**config.mk**
```make
export PLATFORM = ihp-sg13g2
export DESIGN_NAME = mem_bus_initiator
export DESIGN_NICKNAME = d
export VERILOG_FILES = /design/src/rtl/mem_bus_initiator.sv
export SDC_FILE = /design/constraint.sdc
export NUM_CORES = 1
export LEC_CHECK = 0
export ABC_AREA = 1
export BUFFER_PORTS_ARGS = -buffer_cell sg13g2_buf_2
export CAP_MARGIN = 20
export CORE_MARGIN = 17
export CORE_UTILIZATION = 28
export CTS_BUF_LIST = sg13g2_buf_8
export CTS_CLUSTER_SIZE = 5
export DETAILED_ROUTE_END_ITERATION = 10
export SYNTH_ARGS = -nofsm -noshare
export SYNTH_HDL_FRONTEND = slang
export SYNTH_SLANG_ARGS = --single-unit
export TNS_END_PERCENT = 30
```
**constraint.sdc**
```tcl
create_clock -name clk -period 4.3 [get_ports clk]
set_input_delay 0.86 -clock clk [delete_from_list [all_inputs] [get_ports clk]]
set_output_delay 0.86 -clock clk [all_outputs]
set_load 0.005 [all_outputs]
```
**src/rtl/mem_bus_initiator.sv**
```systemverilog
// Initiator for the multiplexed address/data memory bus: one address beat, a burst of data beats, one response.
// Optional page filtering is enabled by defining MC_PAGE_CHECK_EN.
module mem_bus_initiator #(
  parameter int BUSWIDTH        = 16,
  parameter int DATAPAYLOADSIZE = 4,
  parameter int DBUFWIDTH       = 64
) (
  input  logic                 clk,
  input  logic                 resetH,
  input  logic                 req_valid,
  output logic                 req_ready,
  input  logic [16:0]          req_instr,
  input  logic [DBUFWIDTH-1:0] req_wdata,
  output logic                 rsp_valid,
  output logic [DBUFWIDTH-1:0] rsp_rdata,
  output logic                 rsp_err,
  output logic                 AddrValid,
  output logic                 rw_,
  output logic [BUSWIDTH-1:0]  AddrData_out,
  output logic                 AddrData_oe,
  input  logic [BUSWIDTH-1:0]  AddrData_in
);

  localparam logic [3:0] MEMPAGE1 = 4'h2;
  localparam logic [3:0] MEMPAGE2 = 4'hF;
  localparam int CW =
    (DATAPAYLOADSIZE > 1) ? $clog2(DATAPAYLOADSIZE) : 1;

  typedef struct packed {
    logic        InstrType;
    logic [3:0]  page;
    logic [11:0] loc;
  } instr_t;

  typedef enum logic [1:0] {
    IDLE, ADDR, DATA, RESP
  } state_t;

  state_t               r_state;
  state_t               w_next;
  instr_t               r_instr;
  logic [DBUFWIDTH-1:0] r_wdata;
  logic [DBUFWIDTH-1:0] r_rdata;
  logic [CW-1:0]        r_beat;
  logic                 r_err;
  logic                 w_accept;
  logic                 w_bad_page;
  logic                 w_last;

  assign w_accept = (r_state == IDLE) && req_valid;
  assign w_last   = (r_beat == CW'(DATAPAYLOADSIZE - 1));

`ifdef MC_PAGE_CHECK_EN
  assign w_bad_page = (req_instr[15:12] != MEMPAGE1) &&
                      (req_instr[15:12] != MEMPAGE2);
`else
  assign w_bad_page = 1'b0;
`endif

  always_ff @(posedge clk or posedge resetH) begin
    if (resetH) r_state <= IDLE;
    else        r_state <= w_next;
  end

  always_ff @(posedge clk or posedge resetH) begin
    if (resetH) begin
      r_instr <= '0;
      r_wdata <= '0;
      r_rdata <= '0;
      r_beat  <= '0;
      r_err   <= 1'b0;
    end else begin
      if (w_accept) begin
        r_instr <= instr_t'(req_instr);
        r_wdata <= req_wdata;
        r_beat  <= '0;
        r_err   <= w_bad_page;
      end
      if (r_state == DATA) begin
        r_beat <= r_beat + 1'b1;
        if (r_instr.InstrType)
          r_rdata[int'(r_beat)*BUSWIDTH +: BUSWIDTH]
            <= AddrData_in;
      end
    end
  end

  // Outputs decode from state only; reset also masks req_ready.
  always_comb begin
    w_next       = r_state;
    req_ready    = 1'b0;
    AddrValid    = 1'b0;
    rw_          = 1'b1;
    AddrData_out = '0;
    AddrData_oe  = 1'b0;
    rsp_valid    = 1'b0;
    rsp_err      = 1'b0;
    rsp_rdata    = '0;
    unique case (r_state)
      IDLE: begin
        req_ready = !resetH;
        if (w_accept)
          w_next = w_bad_page ? RESP : ADDR;
      end
      ADDR: begin
        AddrValid    = 1'b1;
        rw_          = r_instr.InstrType;
        AddrData_out =
          BUSWIDTH'({r_instr.page, r_instr.loc});
        AddrData_oe  = 1'b1;
        w_next       = DATA;
      end
      DATA: begin
        rw_ = r_instr.InstrType;
        if (!r_instr.InstrType) begin
          AddrData_oe  = 1'b1;
          AddrData_out =
            r_wdata[int'(r_beat)*BUSWIDTH +: BUSWIDTH];
        end
        if (w_last) w_next = RESP;
      end
      RESP: begin
        rsp_valid = 1'b1;
        rsp_err   = r_err;
        if (r_instr.InstrType && !r_err)
          rsp_rdata = r_rdata;
        w_next    = IDLE;
      end
      default: w_next = IDLE;
    endcase
  end

endmodule

```
==> results of run 1 <==
area by class of cell:
| cell class | count | area share [%] |
|---|---|---|
| multi-input cells | 490 | 29.5 |
| tie cells | 1 | 0.0454 |
| flip-flops and latches | 149 | 45.6 |
| clock buffers | 49 | 7.23 |
| repair buffers | 266 | 14.2 |
| inverters | 88 | 3.06 |
| clock inverters | 11 | 0.374 |
logic make-up (layout without fill, tap and decap cells):
family / Yosys count / count (layout) / share of synthesized area, %
AND/OR/NAND/NOR: 341 / 341 / 21.2
flip-flops: 149 / 149 / 55.7
buffers and inverters: 133 / 414 / 8.24
AO/OA/AOI/OAI: 84 / 84 / 5.82
multiplexers: 65 / 65 / 9.00
other: 1 / 1 / 0.0554
worst max path at each step:
stage                          start                to  slack (ns)  depth (start not counted)
after floorplan               resetH         r_beat[0]        0.69                          1
after global placement     req_valid       r_wdata[40]        1.96                          7
after detailed placement   req_valid       r_wdata[54]        1.91                          7
after CTS                 r_state[1]     rsp_rdata[55]        1.73                          9
after global routing       r_beat[0]  AddrData_out[13]        1.55                         10
final                      r_beat[0]   AddrData_out[7]        1.73                         11
per-layer routing:
metal	wire [um]	vias to the layer above
Metal4	215	0
Metal3	14300	34
Metal5	0	-
Metal1	-	3087
Metal2	15600	2487
stage by stage:
stage | hold slack, ns | setup slack [ns] | instance area [um2] | util (%) | cells
final | 0.290 | 1.73 | 16000 | 35.0 | 1054
after global routing | 0.309 | 1.55 | 16000 | 35.0 | 1054
after CTS | 0.293 | 1.73 | 16000 | 35.0 | 1054
after detailed placement | 0.285 | 1.91 | 14800 | 32.3 | 994
after global placement | 0.280 | 1.96 | 14800 | 32.3 | 994
after floorplan | 0.269 | 0.693 | 13100 | - | 773
cells in the mapped netlist:
master and number:
a21oi_1 17, buf_1 16, buf_2 12, buf_4 4, buf_8 13, dfrbpq_1 149
inv_1 84, inv_2 3, inv_4 1, mux2_1 65, nand2_1 143, nand2_2 58
nand2b_1 1, nand3_1 2, nor2_1 98, nor2_2 6, nor2b_1 16, nor3_1 17
o21ai_1 67, tielo 1
tightest hold or removal path: cells and delay by family (launching register included):
kind	cells	cell delay (ns)
compound gates	1	0.05
flops	1	0.17
buf+inv	1	0.04
report_power, final:
| part | switching (uW) | internal, uW |
|---|---|---|
| sequential | 169 | 2820 |
| combinational | 818 | 672 |
| clock | 443 | 840 |
sequential cells by signal, summed over array words and instances, names as in the netlist:
signal and cells:
r_state 2, r_instr 17, r_rdata 64, r_beat 2
r_wdata 64
==> results by group, run 1 <==
Timing
  • Max Slew Vio Count: 0
  • Max-fanout violation count: 1
  • Setup_tns: 0 ns
  • Clock Skew: about 0.0057 ns
  • RSZ-0062 raised after global routing: false
  • Min Tclk post-route: 2.57 ns
  • Final hold vios: 0
  • Least-Margin Pin Slew: roughly 0.25 ns
  • Crit share post-route: 59.8%
  • Setup violators final: 0
  • Peak Freq: 389 MHz
  • Worst slew margin: around nine tenths

Clocking
  • Post-CTS Hold Buffers: 0
  • CTS Sinks: ~150
  • Postcts setup bufs: 0
  • CTS Buf Count: between 40 and 50
  • CTS Buffer Depth: 3
  • CTS tree: built
  • Worst skew pair latency: 0.30 ns
  • Clock Tree Root: buf_8
  • Clock slew at reported path FFs: 0.03 ns
  • CTS resizes: 0
  • H-tree Lvls: 5

Synthesis
  • Top cells by area, synth: dfrbpq_1, mux2_1, nand2_1
  • Synthesized flop and latch total: between 100 and 150
  • Post-Synthesis Cell Area: 13100 um2
  • Syn avg cell area: about 17 um2
  • Yosys synthesis warning count: 1
  • Netlist cell types: 20
  • Syn nets: between 800 and 900
  • Register area share after synthesis: 55.7%
  • Synth area leader: dfrbpq_1
  • Post-synth top area share: between 50 and 60%
  • Cells after Synth: slightly below 800

GRT
  • Largest net degree at the start of global routing: 17
  • Metal4 usage: less than 1%
  • Total GRT Usage: 6.34%
  • GR Layer Usage Metal2: between 10% and 20%
  • Routing usage on Metal3: 11.0%
  • Initial antenna violation count: 0
  • First-pass GRT wire length: approximately 45000 um
  • GRT overflow: 0
  • Vias in the first global route: between 6000 and 7000
  • Gr busiest metal: Metal2

Layout
  • Multi-input gate area: roughly 4700 um2
  • Commonest cells after routing, fill and taps aside: buf_2, dfrbpq_1, nand2_1
  • P&R area growth vs syn: 22.1%
  • Commonest non-fill, non-tap cell in the layout: buf_2
  • Number of nets in the layout: 1145
  • Share of layout cells above drive strength 1: between 20% and 30%
  • Fillers: just under 3000
  • Diodes inserted: 0
  • Register Area: 7300 um2

Status
  • Violated checks: max-fanout violations
  • Outcome: finished with violations

Pwr
  • Power, Total: between 5000 and 6000 uW
  • Pleak: a little under 2 uW
  • Peak supply drop: 5.16 mV
  • PwrDens: 361 nW/um2

Worst setup path
  • Family with the most delay on the worst path: buffers and inverters
  • Reg2reg end: r_wdata[44]
  • CP cell instances: buf_1 > buf_1 > buf_1 > buf_1 > nand2_1 > nand2_1 > nand2_1 > nand2_1 > nand2_1 > nand2_1 > buf_2
  • Worst EP required: about 3.4 ns
  • Most frequent CP cell: nand2_1
  • CP Launch Type: register
  • CP Data Arrival Time: 1.71 ns
  • Worst Setup End Kind: primary output
  • Bufs and invs on worst path: 5
  • Critical-path maximum fanout: 8
  • Setup CP Type: reg2out
  • Crit-path slowest cell: dfrbpq_1
  • Reg2reg path depth: 7
  • Reg-to-reg setup timing slack: ~2.6 ns
  • Delay of the slowest cell on the worst path: about 0.21 ns
  • Reg-to-reg critical path startpoint: r_state[0]

Hold path
  • HP Start: r_wdata[3]
  • Hold Path Class: reg2reg
  • Hold endpoint: r_wdata[3]
  • Hold Path Depth: 2

Floorplan
  • Die Y: roughly 250 um
  • Initial core utilization: 28.7%
  • Boundary pin count: between 150 and 200
  • # rows: 56
  • Core ar.: around 46000 um2
  • Die area: about 63000 um2
  • Tapcells: 0
  • Die width: between 200 and 300 um

Flow run
  • Max-Cap Viols: 0

Detailed routing
  • Drt drc: 0
  • WL/cell: 28.5 um
  • Vias: 5608
  • Drt via density: 5.32
  • First-pass detailed-route iteration total: 4
  • WL final: ~30000 um
  • Initial DRC Count: roughly 230
  • DRT antenna net count: 0

Placement
  • Port bufs: 184
  • RD Place Congestion: about 0.58
  • Hpwl dp: between 20000 and 25000 um
No activity file was read; power rests on OpenSTA's default activity.
==> run 2: changes to the inputs <==
==> constraint.sdc (replaced) <==
create_clock -name clk -period 2.55 [get_ports clk]
set_input_delay 0.51 -clock clk [delete_from_list [all_inputs] [get_ports clk]]
set_output_delay 0.51 -clock clk [all_outputs]
set_load 0.005 [all_outputs]
==> run 2 against run 1 <==
Effect of this change:
- the flow still finishes with violations (max-fanout violations)
- largest power group unchanged
- global-route usage rose by 0.16 points
- non-clock buffer count up 3
- final cell count up 0.28%
- design area grew 0.18%
- critical path type unchanged
==> results by group, run 2 (synthesis results as in run 1) <==
Status
  • Outcome: finished with violations
  • Violated checks: max-fanout violations

Layout
  • Diodes inserted: 0
  • Top Registers: r_rdata: 64 flops, r_wdata: 64 flops, r_instr: 17 flops
  • Commonest cells after routing, fill and taps aside: buf_2, dfrbpq_1, nand2_1
  • Commonest non-fill, non-tap cell in the layout: buf_2
  • Share of layout cells above drive strength 1: 28.9%
  • Number of nets in the layout: 1148
  • Post-Route Utilization: between 30% and 40%
  • Fillers: slightly below 3000
  • P&R area growth vs syn: 22.3%

Floorplan
  • Boundary pin count: 186
  • Tapcells: 0
  • Die width: ~250 um
  • Core ar.: about 46000 um2
  • Die Y: 250 um
  • # rows: 56
  • Initial core utilization: 28.7%
  • Die area: around 63000 um2

Detailed routing
  • WL/cell: between 20 and 30 um
  • Initial DRC Count: roughly 260
  • Vias: 5692
  • DRT antenna net count: 0
  • Drt via density: around 5.4
  • WL final: 30800 um
  • First-pass detailed-route iteration total: 4
  • Drt drc: 0

Clocking
  • Postcts setup bufs: 0
  • CTS Buffer Depth: 3
  • Worst skew pair latency: 0.30 ns
  • Post-CTS Hold Buffers: 0
  • H-tree Lvls: 5
  • CTS Buf Count: 49
  • Clock Tree Root: buf_8
  • CTS resizes: 0
  • CTS Sinks: roughly 150
  • Clock slew at reported path FFs: about 0.03 ns
  • CTS tree: built

Timing
  • Hold WS: between 0.2 and 0.3 ns
  • Min Tclk post-route: a little over 2 ns
  • Max Slew Vio Count: 0
  • Final hold vios: 0
  • Least-Margin Pin Slew: approximately 0.4 ns
  • Max-fanout violation count: 1
  • Crit share post-route: 81.2%
  • Peak Freq: 483 MHz
  • Clock Skew: 0.00509 ns
  • Setup violators final: 0
  • Worst slew margin: a little over four fifths
  • RSZ-0062 raised after global routing: false
  • Setup_tns: 0 ns

Worst setup path
  • Reg2reg path depth: 9
  • Most frequent CP cell: buf_1
  • Reg2reg end: r_rdata[41]
  • CP cell instances: buf_1 > buf_1 > buf_1 > buf_1 > nor3_1 > nor2_1 > nand2_1 > nand2_1 > nand2_1 > buf_2
  • Worst Setup End Kind: primary output
  • Worst EP required: 2.04 ns
  • Setup CP Type: reg2out
  • CP Launch Type: register
  • Reg-to-reg setup timing slack: 1.11 ns
  • Delay of the slowest cell on the worst path: approximately 0.19 ns
  • Critical-path maximum fanout: 8
  • Crit-path slowest cell: buf_1
  • Critical path origin: r_beat[1]
  • CP Data Arrival Time: between 1.5 and 2 ns
  • Reg-to-reg critical path startpoint: r_state[1]
  • CP endpoint: AddrData_out[4]

Pwr
  • PwrDens: between 600 and 700 nW/um2
  • Pleak: around 2.0 uW
  • Peak supply drop: between 6 and 7 mV

Hold path
  • Hold Path Class: reg2reg

GRT
  • Total GRT Usage: ~6.5%
  • First-pass GRT wire length: around 45000 um
  • Initial antenna violation count: 0
  • GRT overflow: 0
  • Largest net degree at the start of global routing: 17
  • Vias in the first global route: just over 6000

Flow run
  • Max-Cap Viols: 0

Placement
  • RD Place Congestion: just under 0.6
  • Hpwl dp: approximately 25000 um
  • Port bufs: ~180
run 2: changes by cell type in the layout (fill, tap and decap cells not counted):
| cell | previous run | this run |
|---|---|---|
| inv_2 | 3 | 4 |
| buf_2 | 184 | 187 |
| inv_1 | 95 | 94 |
run 2: cell type report:
class	count	area [um2]	area share, %
Sequential cell	149	7300	45.6
Multi-Input combinational cell	490	4710	29.4
Timing Repair Buffer	269	2290	14.3
Clock buffer	49	1160	7.21
Inverter	88	492	3.07
Clock inverter	11	59.9	0.374
Tie cell	1	7.26	0.0453
run 2: through the flow:
stage | cell area [um2] | setup WS [ns] | total power, uW | cells
3_5_place_dp | 14800 | 0.818 | 7620 | 997
2_1_floorplan | 13100 | 0.536 | 6790 | 773
4_1_cts | 16000 | 0.480 | 9800 | 1057
6_report | 16000 | 0.479 | 9750 | 1057
5_1_grt | 16000 | 0.321 | 10300 | 1057
3_3_place_gp | 14800 | 0.828 | 7570 | 997
run 2: worst min path at each step:
stage,slack [ns],cells after the start,from,to
after floorplan,0.27,2,r_wdata[0],r_wdata[0]
after global placement,0.28,2,r_wdata[11],r_wdata[11]
after detailed placement,0.29,2,r_wdata[2],r_wdata[2]
after CTS,0.30,2,r_wdata[2],r_wdata[2]
after global routing,0.31,2,r_wdata[6],r_wdata[6]
final,0.29,2,r_wdata[2],r_wdata[2]
run 2: where the power goes:
group / switching, uW / total, uW / internal [uW]
Sequential: 321 / 5080 / 4760
Combinational: 1360 / 2500 / 1140
Clock: 748 / 2170 / 1420
Total: 2430 / 9750 / 7310
run 2: per-layer routing:
metal / global-route usage (%) / wire length, um / vias to the layer above
Metal3: 11.1 / 14800 / 46
Metal5: 0 / 0 / -
Metal1: - / - / 3083
Metal2: 15.2 / 15800 / 2563
Metal4: 0 / 274 / 0
run 2: critical path: cells and delay by family, from the launching register on:
| family | cells | cell delay, ns |
|---|---|---|
| DFF | 1 | 0.18 |
| buffers and inverters | 5 | 0.76 |
| and+or+nand+nor | 5 | 0.31 |
==> run 3: changes to the inputs <==
==> constraint.sdc (replaced) <==
create_clock -name clk -period 1.7 [get_ports clk]
set_input_delay 0.34 -clock clk [delete_from_list [all_inputs] [get_ports clk]]
set_output_delay 0.34 -clock clk [all_outputs]
set_load 0.005 [all_outputs]
==> run 3 against run 2 <==
Effect of this change:
- the run still ends with max-fanout violations unresolved
- total power increased by 51%
- setup slack got worse by 0.37 ns
- flip-flop and latch count unchanged
- critical path type unchanged
- critical endpoint is now AddrData_out[2]
==> results by group, run 3 (synthesis results as in run 1) <==
Clocking
  • CTS Sinks: 149
  • Worst skew pair latency: approximately 0.3 ns
  • CTS tree: built
  • Post-CTS Hold Buffers: 0
  • Clock Tree Root: buf_8
  • CTS Buf Count: between 40 and 50
  • Clock slew at reported path FFs: around 0.03 ns
  • CTS Buffer Depth: 3
  • H-tree Lvls: 5

Floorplan
  • Die area: 62700 um2
  • Boundary pin count: around 190
  • Initial core utilization: between 20% and 30%
  • Die width: around 250 um
  • Core ar.: roughly 46000 um2
  • # rows: 56
  • Tapcells: 0
  • Die Y: ~250 um

Timing
  • Max Slew Vio Count: 0
  • Final hold vios: 0
  • Min Tclk post-route: about 1.6 ns
  • Clock Skew: 0.00640 ns
  • Peak Freq: ~630 MHz
  • Setup_tns: 0 ns
  • PnR worst setup slack: between 0.1 and 0.15 ns
  • Setup violators final: 0
  • Crit share post-route: a little over 90%
  • Worst slew margin: between 80% and 90%
  • Least-Margin Pin Slew: 0.256 ns
  • Max-fanout violation count: 1

Flow run
  • Max-Cap Viols: 0

GRT
  • Gr busiest metal: Metal2
  • Initial antenna violation count: 0
  • Largest net degree at the start of global routing: 17
  • GR Layer Usage Metal2: 14.9%
  • Routing usage on Metal3: ~11%
  • Vias in the first global route: 6262
  • Metal4 usage: 0%
  • Total GRT Usage: 6.48%
  • GRT overflow: 0
  • First-pass GRT wire length: 45200 um

Detailed routing
  • Initial DRC Count: 219
  • WL final: 31100 um
  • Drt via density: ~5.4
  • Vias: ~5800
  • Drt drc: 0
  • WL/cell: roughly 29 um
  • First-pass detailed-route iteration total: 4
  • DRT antenna net count: 0

Layout
  • Top Registers: r_rdata: 64 flops, r_wdata: 64 flops, r_instr: 17 flops
  • Commonest non-fill, non-tap cell in the layout: buf_2
  • Share of layout cells above drive strength 1: a little under a third
  • Design Area, Final: between 15000 and 20000 um2
  • Commonest cells after routing, fill and taps aside: buf_2, dfrbpq_1, nand2_1
  • P&R area growth vs syn: 23.9%
  • Number of nets in the layout: between 1000 and 1500
  • Final std cells w/o fill: between 1000 and 1500
  • Diodes inserted: 0

Worst setup path
  • Setup CP Type: reg2out
  • Reg2reg path depth: 8
  • Critical-path maximum fanout: 8
  • Reg-to-reg critical path startpoint: r_state[1]
  • CP Launch Type: register
  • Worst Setup End Kind: primary output
  • Worst EP required: between 1 and 1.5 ns
  • CP Data Arrival Time: 1.25 ns
  • Reg2reg end: r_rdata[43]
  • Reg-to-reg setup timing slack: between 0.4 and 0.5 ns

Status
  • Outcome: finished with violations
  • Violated checks: max-fanout violations

Placement
  • RD Place Congestion: a little under 0.6
  • Placed cells: 1015
  • Hpwl dp: between 20000 and 30000 um
  • DP Worst Slack: 0.287 ns
  • Port bufs: 184
  • Placed Instance Area: around 15000 um2

Pwr
  • Power, Total: between 10000 and 15000 uW
  • Peak supply drop: ~9.7 mV
  • Pleak: between 1.5 and 2 uW
  • PwrDens: between 900 and 1000 nW/um2

Hold path
  • Hold Path Class: in2reg
  • Hold endpoint: r_wdata[15]
  • HP Start: req_wdata[15]
  • Hold Path Depth: 3
[run 3: changes by cell type in the layout (fill, tap and decap cells not counted), moves of 2 or more]
| cell | previous run | this run |
|---|---|---|
| buf_1 | 82 | 86 |
| inv_2 | 4 | 2 |
| dfrbpq_1 | 149 | 147 |
| inv_4 | 1 | 3 |
| dfrbpq_2 | 0 | 2 |
| buf_2 | 187 | 197 |
| buf_4 | 0 | 3 |
[run 3: repair_timing]
action | CTS | global route
setup buffers | 0 | 0
endpoints found under the hold margin | 0 | 0
resized for setup | 2 | 16
endpoints found under the setup margin | 6 | 68
[run 3: metrics by stage]
| step | util, % | hold WS (ns) |
|---|---|---|
| detailed placement | 32.7 | 0.286 |
| CTS | 35.4 | 0.198 |
| floorplan | - | 0.269 |
| global route | 35.5 | 0.188 |
| global placement | 32.7 | 0.280 |
| finish | 35.5 | 0.219 |
[run 3: worst max-delay path by stage]
stage,slack (ns),from,to
2_1_floorplan,0.50,resetH,r_beat[0]
3_3_place_gp,0.30,r_beat[1],AddrData_out[8]
3_5_place_dp,0.29,r_beat[0],AddrData_out[8]
4_1_cts,0.003,r_state[1],AddrData_out[1]
5_1_grt,-0.003,r_state[1],rsp_rdata[15]
6_report,0.11,r_state[1],AddrData_out[2]
[run 3: worst max-delay path: stages, from the launching register on]
cell	delay (ns)
dfrbpq_1	0.24
inv_4	0.04
nor2_2	0.11
inv_2	0.08
nor2_2	0.06
buf_2	0.15
nand2_1	0.11
nand2_1	0.08
buf_2	0.09
[run 3: power by group]
group	internal (uW)	switching, uW
Combinational	1780	2100
Clock	2130	1140
Sequential	7140	468
[run 3: layout make-up]
class,instances,area [um2]
fillers,2968,29500
flip-flops and latches,149,7300
multi-input cells,490,4720
repair buffers,287,2480
clock buffers,49,1160
inverters,88,499
clock inverters,11,59.9
tie cells,1,7.26
[run 3: metal layers]
layer	share of wire (%)	vias to the layer above	wire, um
Metal4	0.65	4	202
Metal1	-	3133	-
Metal2	51	2576	15800
Metal5	0.45	-	139
Metal3	48	43	14900
